===== src/rtl/if_stage.sv =====
// Instruction-fetch stage: program counter, IF/ID pipeline register, boot hold,
// load-use stall and EX-stage redirect with misaligned-target flagging.
module if_stage #(
    parameter logic [31:0] RESET_PC  = 32'h0000_0000,
    parameter int unsigned BOOT_WAIT = 1,
    parameter logic [31:0] NOP_INSTR = 32'h0000_0000
) (
    input  logic        clk,
    input  logic        rst_n,
    input  logic        hz_stall,
    input  logic        ex_redirect,
    input  logic [31:0] ex_target,
    input  logic [31:0] imem_instr,
    output logic [31:0] pc,
    output logic [31:0] id_pc,
    output logic [31:0] id_pc_plus4,
    output logic [31:0] id_instr,
    output logic        id_valid,
    output logic        pc_misaligned
);

    typedef enum logic {
        ST_BOOT = 1'b0,
        ST_RUN  = 1'b1
    } state_t;

    localparam logic [3:0] BOOT_INIT = 4'(BOOT_WAIT);

    state_t      state_q, state_d;
    logic [3:0]  boot_cnt_q, boot_cnt_d;
    logic [31:0] pc_q, pc_d;
    logic [31:0] id_pc_q, id_pc_d;
    logic [31:0] id_pc_plus4_q, id_pc_plus4_d;
    logic [31:0] id_instr_q, id_instr_d;
    logic        id_valid_q, id_valid_d;
    logic        pc_misaligned_q, pc_misaligned_d;
    logic [31:0] pc_plus4;

    assign pc_plus4 = pc_q + 32'd4;

    always_comb begin
        state_d         = state_q;
        boot_cnt_d      = boot_cnt_q;
        pc_d            = pc_q;
        id_pc_d         = id_pc_q;
        id_pc_plus4_d   = id_pc_plus4_q;
        id_instr_d      = id_instr_q;
        id_valid_d      = id_valid_q;
        pc_misaligned_d = 1'b0;

        case (state_q)
            ST_BOOT: begin
                // Boot always spends at least one edge so instruction_mem can load.
                id_instr_d = NOP_INSTR;
                id_valid_d = 1'b0;
                boot_cnt_d = (boot_cnt_q == 4'd0) ? 4'd0 : boot_cnt_q - 4'd1;
                if (boot_cnt_q <= 4'd1) begin
                    state_d = ST_RUN;
                end
            end
            default: begin
                if (ex_redirect) begin
                    // Redirect beats stall: the stalled instruction is wrong-path.
                    pc_d            = {ex_target[31:2], 2'b00};
                    id_instr_d      = NOP_INSTR;
                    id_valid_d      = 1'b0;
                    pc_misaligned_d = |ex_target[1:0];
                end else if (!hz_stall) begin
                    pc_d          = pc_plus4;
                    id_pc_d       = pc_q;
                    id_pc_plus4_d = pc_plus4;
                    id_instr_d    = imem_instr;
                    id_valid_d    = 1'b1;
                end
            end
        endcase
    end

    always_ff @(posedge clk) begin
        if (!rst_n) begin
            state_q         <= ST_BOOT;
            boot_cnt_q      <= BOOT_INIT;
            pc_q            <= RESET_PC;
            id_pc_q         <= 32'h0;
            id_pc_plus4_q   <= 32'h0;
            id_instr_q      <= NOP_INSTR;
            id_valid_q      <= 1'b0;
            pc_misaligned_q <= 1'b0;
        end else begin
            state_q         <= state_d;
            boot_cnt_q      <= boot_cnt_d;
            pc_q            <= pc_d;
            id_pc_q         <= id_pc_d;
            id_pc_plus4_q   <= id_pc_plus4_d;
            id_instr_q      <= id_instr_d;
            id_valid_q      <= id_valid_d;
            pc_misaligned_q <= pc_misaligned_d;
        end
    end

    assign pc            = pc_q;
    assign id_pc         = id_pc_q;
    assign id_pc_plus4   = id_pc_plus4_q;
    assign id_instr      = id_instr_q;
    assign id_valid      = id_valid_q;
    assign pc_misaligned = pc_misaligned_q;

endmodule


===== config.mk =====
export PLATFORM = asap7
export DESIGN_NAME = if_stage
export DESIGN_NICKNAME = d
export VERILOG_FILES = /design/src/rtl/if_stage.sv
export SDC_FILE = /design/constraint.sdc
export NUM_CORES = 1
export LEC_CHECK = 0
export ABC_AREA = 1
export ABC_CLOCK_PERIOD_IN_PS = 710
export BUFFER_PORTS_ARGS = -buffer_cell BUFx3_ASAP7_75t_R
export CAP_MARGIN = 20
export CORE_MARGIN = 2
export CORE_UTILIZATION = 50
export CORNER = WC
export CTS_CLUSTER_DIAMETER = 8
export DETAILED_ROUTE_END_ITERATION = 8
export PLACE_DENSITY = 0.84
export SLEW_MARGIN = 20
export SYNTH_ARGS = -nofsm -noshare
export SYNTH_HDL_FRONTEND = slang
export SYNTH_SLANG_ARGS = --single-unit
export TNS_END_PERCENT = 30

===== constraint.sdc =====
# times in ps, capacitances in fF
create_clock -name clk -period 710 [get_ports clk]
set_clock_uncertainty 10 [all_clocks]
set_input_delay 71 -clock clk [delete_from_list [all_inputs] [get_ports clk]]
set_output_delay 71 -clock clk [all_outputs]
set_load 3 [all_outputs]

==> results.cfg, run 1 <==
[layout]
final_nets = 1177
area_growth_pct = 30.3
drive_above_1_share_pct = 42.6
final_common_cell = BUFx3
diodes = 0
final_cell_mix = BUFx3, INVx1, DFFHQNx1, BUFx2

[die]
dieWidth_um = 18.2
dieArea_um2 = 330
die_h_um = 18.2
rows = 51
io_pins = 198
start_util_pct = 51.7
core_um2 = 194

[worst_setup_path]
worst-setup-path-type = flop to flop
worstPathArrival_ps = 574
cp-end-kind = flop
required_ps = 796
worst-path-max-fanout = 45
start_kind = flop

[placed_design]
hpwl_um = 1790
gp_congestion = 0.593
port_buffers = 191

[sta]
relSlewSlack_pct = 27.4
finalWorstPathRequiredPeriod_ps = 488
setup_viol = 0
slew_violations = 0
timing.fmax_mhz = 2050
tightest_slew_ps = 232
period_share_pct = 68.7
rsz0062_at_grt = false
hold_viol = 0
fin_setup_tns_ps = 0

[global_routing]
first_global_vias = 7244
grt_usage_pct = 9.00
grt_pass1_wl_um = 3810
grt_max_degree = 62
overflow = 0

[hold_path]
hold_path_class = input pin to flop

[route]
drt-total-wl_um = 2480
wl_per_cell_um = 2.03
drtPass1Iterations = 4
vias = 7856
initialDrtViolationCount = 70
avgViaCountPerCell = 6.42
ant_nets = 0
drc_errors = 0

[pwr]
powerDensity_mw_per_mm2 = 3540
vdd_drop_max_uv = 1530
power_mw = 0.463
power_leakage_nw = 1780

[synth]
ys_warn_count = 1
synth_top_area_share_pct = 37.5
synthTopCellsByArea = DFFHQNx1, AOI21x1, OA21x2
ys_ff_latch = 129
synth_seq_area_share_pct = 37.5
yosysTopAreaCell = DFFHQNx1
syn_inst = 848
syn_area_um2 = 100
avgSynthCellArea_um2 = 0.118
synth_cell_types = 27

[cts]
cts.repair.resized = 0
holdBufCountCts = 88
cts_tree = built
htreeDepth = 4
numCtsBuffers = 17
path_clk_slew_ps = 23
cts_setup_buffers = 0
clockBufferDepth = 2
clkSinkCount = 129
cts_root_buffer = BUFx4
insertion_delay_ps = 126

[run]
drv_cap = 0

[run_status]
status = completed
==> synthesized netlist by cell type (all sizes together) <==
master,number
XOR2,9
AND2,51
DFFHQN,129
OA21,76
XNOR2,1
NAND3,7
TIELO,1
AOI221,2
AND3,9
AO31,2
AO32,1
INV,144
OR3,6
AOI21,82
OAI21,15
NOR2,87
BUF,55
NAND2,86
AO21,75
NOR3,8
OA211,2
==> stage by stage <==
| step | setup slack [ps] | area (um^2) | hold slack (ps) | util (%) | instances |
|---|---|---|---|---|---|
| 3_5_place_dp | 185 | 117 | 88.4 | 60.1 | 1097 |
| 3_3_place_gp | 190 | 117 | 88.4 | 60.1 | 1097 |
| 5_1_grt | 205 | 131 | 1.15 | 67.4 | 1223 |
| 2_1_floorplan | 313 | 101 | 74.8 | - | 853 |
| 6_report | 222 | 131 | 7.09 | 67.4 | 1223 |
| 4_1_cts | 194 | 130 | 0.116 | 66.7 | 1216 |
==> where the power goes <==
part	leakage (nW)	switching [mW]	internal [mW]	total (mW)
logic	1330	0.0433	0.0403	0.0849
registers	342	0.00756	0.180	0.188
clock network	113	0.0763	0.114	0.190
==> cell families after synthesis <==
group / after synthesis / synth area share, %
buffers and inverters: 199 / 10.4
AOI/OAI and AO/OA: 255 / 26.8
xor gates and xnor gates: 10 / 1.61
and+or+nand+nor: 254 / 23.6
DFF: 129 / 37.5
other: 1 / 0.0436
==> path summary, 6_finish.rpt <==
check	start	to	slack, ps	cells after the start
worst min-delay path	ex_target[4]	pc[4]	7	4
worst max register to register	state_q	id_pc_plus4[11]	222	6
worst max-delay path	state_q	id_pc_plus4[11]	222	6
worst min register to register	id_pc_plus4[26]	id_pc_plus4[26]	88	2
==> flip-flops by register name, summed over array words and instances (netlist names) <==
| name | count |
|---|---|
| id_pc_plus4 | 30 |
| id_pc | 30 |
| pc | 30 |
| boot_cnt_q | 4 |
| state_q | 1 |
| id_valid | 1 |
| id_instr | 32 |
| pc_misaligned | 1 |
==> critical path, stage by stage (launching register included) <==
cell and delay [ps]:
DFFHQNx1 122, NOR2x2 41, NAND2x1 30, INVx3 91
BUFx2 97, NAND2x1 25, AOI21x1 18
==> area by class of cell <==
class	count	area, um^2
inverter	144	6.46
sequential	129	37.6
clock buffer	22	4.62
tie	6	0.262
timing repair buffer	292	24.8
tap	102	2.97
fill	963	63.3
multi-input combinational	519	52.2
clock inverter	9	1.79
==> layer usage <==
metal,vias to the layer above,track usage (%),routed length (um),share of wire [%]
M3,464,16.9,1110,45
M4,104,4.00,288,12
M5,0,2.34,100,4.0
M2,4125,20.8,981,40
M7,-,0,0,0
M6,0,0,0,0
M1,3163,-,-,-
No activity file was read; power rests on OpenSTA's default activity.
==> inputs of run 2 (changes only) <==
Settings changed: ABC_CLOCK_PERIOD_IN_PS 710 to 500.
Clock period 710 ps to 500 ps, I/O delays scaled along.
==> run 2 against run 1 <==
First-iteration DRC count grew 100%. Register-to-register slack lost 200 ps. Non-clock buffer count grew 52. Hold slack got worse by 4.2 ps. Flip-flop and latch count unchanged. Power is 46% higher. Combinational power grew 47%. Die area stayed put. Sequential share of layout area shrank 0.73 points. Maximum frequency rose by 2.1%.
==> results.cfg, run 2 (synthesized netlist as in run 1, its figures left out) <==
[sta]
relSlewSlack_pct = 37.5
rsz0062_at_grt = false
layout_setup_ws_ps = 22.0
setup_viol = 0
whs_ps = 2.84
finalWorstPathRequiredPeriod_ps = 478
period_share_pct = 95.6
fin_setup_tns_ps = 0
slew_violations = 0
hold_viol = 0
timing.fmax_mhz = 2090
tightest_slew_ps = 200

[die]
dieWidth_um = 18.2
io_pins = 198
core_um2 = 194
dieArea_um2 = 330
start_util_pct = 51.7
die_h_um = 18.2
rows = 51

[route]
initialDrtViolationCount = 142
wl_per_cell_um = 2.03
wl_m4_um = 314
drc_errors = 0
ant_nets = 0
top_layer = M5
wl_m2_um = 991
vias = 8281
drtPass1Iterations = 4
wl_m3_um = 1180
drt-total-wl_um = 2580
avgViaCountPerCell = 6.49

[cts]
cts_root_buffer = BUFx4
insertion_delay_ps = 124
cts_tree = built
path_clk_slew_ps = 23
cts_setup_buffers = 0
htreeDepth = 4
clkSinkCount = 129
clockBufferDepth = 2
numCtsBuffers = 17
cts.repair.resized = 0

[global_routing]
grt_pass1_wl_um = 3960
grt_usage_pct = 9.35
first_global_vias = 7620
overflow = 0
grt_max_degree = 42

[pwr]
powerDensity_mw_per_mm2 = 5020
vdd_drop_max_uv = 2430
power_leakage_nw = 1840

[layout]
drive_above_1_share_pct = 45.1
final_nets = 1229
final_cell_mix = BUFx3, BUFx2, INVx1, DFFHQNx1
final_common_cell = BUFx3
utilization_pct = 69.1
largest_register_ffs = 32
diodes = 0
area_growth_pct = 33.7
fillers = 917

[placed_design]
dp_worst_setup_slack_ps = 61.3
hpwl_um = 1870
port_buffers = 191
gp_congestion = 0.607

[worst_setup_path]
start_kind = flop
cp_top_family = buffers and inverters
crit_slowest_cell = DFFHQNx1
worst-path-max-fanout = 21
slowest_delay_ps = 124
worstPathArrival_ps = 569
cp_cell_sequence = NOR2x2 > AO21x2 > INVx3 > BUFx6f > AOI21x1 > BUFx2 > AOI21x1 > BUFx2
worst-path-buf-inv = 4
required_ps = 591
cp-end-kind = flop
worst-setup-path-type = flop to flop

[run_status]
status = completed

[hold_path]
hold_path_class = input pin to flop

[run]
drv_cap = 0
==> run 2: cell types whose count changed in the layout (fill, tap and decap cells not counted), moves of 4 or more <==
| cell | delta |
|---|---|
| BUFx2 | +47 |
| BUFx6f | +5 |
| BUFx10 | -4 |
| INVx3 | +4 |
==> run 2: stage by stage <==
step                instance area (um^2)  instances  power (mW)
detailed placement                   118       1106       0.383
floorplan                            101        853       0.350
global placement                     118       1106       0.382
CTS                                  134       1274       0.674
finish                               134       1275       0.674
global route                         134       1275       0.690
==> run 2: final timing paths <==
kind | startpoint | endpoint | slack (ps) | cells past startpoint
setup / recovery | state_q | pc[28] | 22 | 8
hold reg to reg | id_pc_plus4[26] | id_pc_plus4[26] | 90 | 2
setup reg to reg | state_q | pc[28] | 22 | 8
hold / removal | ex_redirect | pc[11] | 3 | 4
==> run 2: worst register-to-register path, stage delays in order, from the launching register on <==
cell and delay, ps:
DFFHQNx1 124, NOR2x2 49, AO21x2 63, INVx3 48, BUFx6f 58, AOI21x1 25
BUFx2 36, AOI21x1 16, BUFx2 28
==> run 2: power breakdown <==
| group | switching, mW | total [mW] | internal, mW |
|---|---|---|---|
| clock network | 0.109 | 0.282 | 0.173 |
| logic | 0.0632 | 0.125 | 0.0605 |
| registers | 0.0108 | 0.266 | 0.255 |
==> run 2: timing repair <==
action	4_1_cts	5_1_grt
hold buffers	137	1
hold endpoints to repair	75	1
setup endpoints to repair	0	0
==> run 2: final cells by class <==
| class | instances | area [um^2] | share of cell area [%] |
|---|---|---|---|
| Clock buffer | 21 | 4.88 | 3.64 |
| Clock inverter | 10 | 1.41 | 1.05 |
| Inverter | 144 | 6.44 | 4.80 |
| Multi-Input combinational cell | 519 | 52.2 | 38.9 |
| Sequential cell | 129 | 37.6 | 28.0 |
| Tap cell | 102 | 2.97 | 2.22 |
| Tie cell | 6 | 0.262 | 0.196 |
| Timing Repair Buffer | 344 | 28.4 | 21.1 |
==> run 2: per-layer routing <==
layer | vias to the layer above | global-route usage [%]
M1 | 3267 | -
M2 | 4334 | 21.1
M3 | 573 | 18.0
M4 | 107 | 4.08
M5 | 0 | 2.49
M6 | 0 | 0
M7 | - | 0
==> inputs of run 3 (changes only) <==
Settings changed: CAP_MARGIN 20 to not set, PLACE_DENSITY 0.84 to 0.86.
==> run 3 against run 2 <==
Sequential share of layout area fell by 0.082 points. Register-to-register slack better by 44 ps. Global-route usage increased by 0.24 points. Power is 1.7% higher. Critical path type unchanged. Critical endpoint is now pc[18].
==> results.cfg, run 3 (synthesized netlist as in run 1, its figures left out) <==
[placed_design]
dp_cells = 1106
port_buffers = 191
hpwl_um = 1840
gp_congestion = 0.604

[pwr]
vdd_drop_max_uv = 2160
pwr-share-clk_pct = 42.8
p_int_mw = 0.499
power_mw = 0.685
powerDensity_mw_per_mm2 = 5090
p_sw_mw = 0.184
pwr-share-comb_pct = 18.3
pwr-share-seq_pct = 38.9
power_leakage_nw = 1850
p_sw_share_pct = 26.8

[worst_setup_path]
cp_cell_sequence = NOR2x2 > NAND2x2 > NOR2x2 > NAND2x2 > XOR2x1 > NAND2x1 > AOI21x1
slowest_delay_ps = 108
cp-end-kind = flop
required_ps = 589
worst-setup-path-type = flop to flop
worstPathArrival_ps = 523
worst-path-max-fanout = 7
start_kind = flop
crit_slowest_cell = DFFHQNx1

[global_routing]
grt_usage_pct = 9.60
first_global_vias = 7687
grt_max_degree = 62
grt_pass1_wl_um = 4040
overflow = 0

[layout]
final_cell_mix = BUFx3, BUFx2, INVx1, DFFHQNx1
drive_above_1_share_pct = 45.2
diodes = 0
largest_register_ffs = 32
finish.cell_count_without_fillers = 1277
final_common_cell = BUFx3
area_growth_pct = 34.1
final_nets = 1230

[cts]
cts_setup_buffers = 0
insertion_delay_ps = 124
cts.repair.resized = 0
htreeDepth = 4
numCtsBuffers = 17
clockBufferDepth = 2
cts_tree = built
cts_root_buffer = BUFx4
path_clk_slew_ps = 24
clkSinkCount = 129

[route]
drt-total-wl_um = 2660
avgViaCountPerCell = 6.52
vias = 8321
drtPass1Iterations = 4
drc_errors = 0
wl_per_cell_um = 2.08
ant_nets = 0
initialDrtViolationCount = 126

[sta]
whs_ps = 4.09
finalWorstPathRequiredPeriod_ps = 434
fin_setup_tns_ps = 0
hold_viol = 0
slew_violations = 0
rsz0062_at_grt = false
timing.fmax_mhz = 2310
setup_viol = 0
relSlewSlack_pct = 33.6
period_share_pct = 86.8
tightest_slew_ps = 212

[die]
start_util_pct = 51.7
die_h_um = 18.2
dieWidth_um = 18.2
dieArea_um2 = 330
rows = 51
io_pins = 198
core_um2 = 194

[run]
drv_cap = 0

[run_status]
status = completed

[hold_path]
hold_path_class = input pin to flop
-- run 3: critical path: cells and delay by family, from the launching register on --
kind | cells | cell delay [ps]
AO/OA/AOI/OAI | 1 | 20
XOR/XNOR | 1 | 51
flip-flops | 1 | 108
AND/OR/NAND/NOR | 5 | 217
-- run 3: layer usage --
layer  track usage [%]  up-vias  routed length [um]
M7                   0        -                   0
M6                   0        0                   0
M5                2.80        0                 116
M4                3.83      114                 327
M3                18.6      565                1220
M2                21.6     4372                 988
M1                   -     3270                   -
-- run 3: layout make-up --
type | instances | area (um^2)
fillers | 899 | 59.5
clock inverters | 8 | 1.11
flip-flops and latches | 129 | 37.6
repair buffers | 345 | 28.7
inverters | 144 | 6.44
well taps | 102 | 2.97
tie cells | 6 | 0.262
multi-input cells | 519 | 52.2
clock buffers | 24 | 5.28
-- run 3: final timing paths --
path | from | end | slack [ps] | depth (start not counted)
worst max register to register | pc[2] | pc[18] | 66 | 7
worst min-delay path | ex_target[28] | pc[28] | 4 | 5
worst min register to register | id_pc_plus4[30] | id_pc_plus4[30] | 88 | 2
worst max-delay path | pc[2] | pc[18] | 66 | 7
-- run 3: metrics by stage --
stage / utilization, % / worst slack (ps) / cell area, um^2
2_1_floorplan: - / 103 / 101
3_3_place_gp: 60.6 / 82.1 / 118
4_1_cts: 68.7 / 66.0 / 133
3_5_place_dp: 60.6 / 75.9 / 118
6_report: 69.3 / 66.2 / 135
5_1_grt: 69.3 / 53.3 / 135
-- run 3: what timing repair did --
item | CTS | global route
endpoints found under the setup margin | 0 | 0
hold buffers | 127 | 10
endpoints found under the hold margin | 73 | 10
-- run 3: power groups by stage --
stage	sequential, mW	combinational [mW]	clock (mW)
after floorplan	0.271	0.0787	0
after global placement	0.274	0.109	0
after detailed placement	0.274	0.109	0
after CTS	0.266	0.123	0.295
after global routing	0.267	0.131	0.304
final	0.266	0.125	0.293
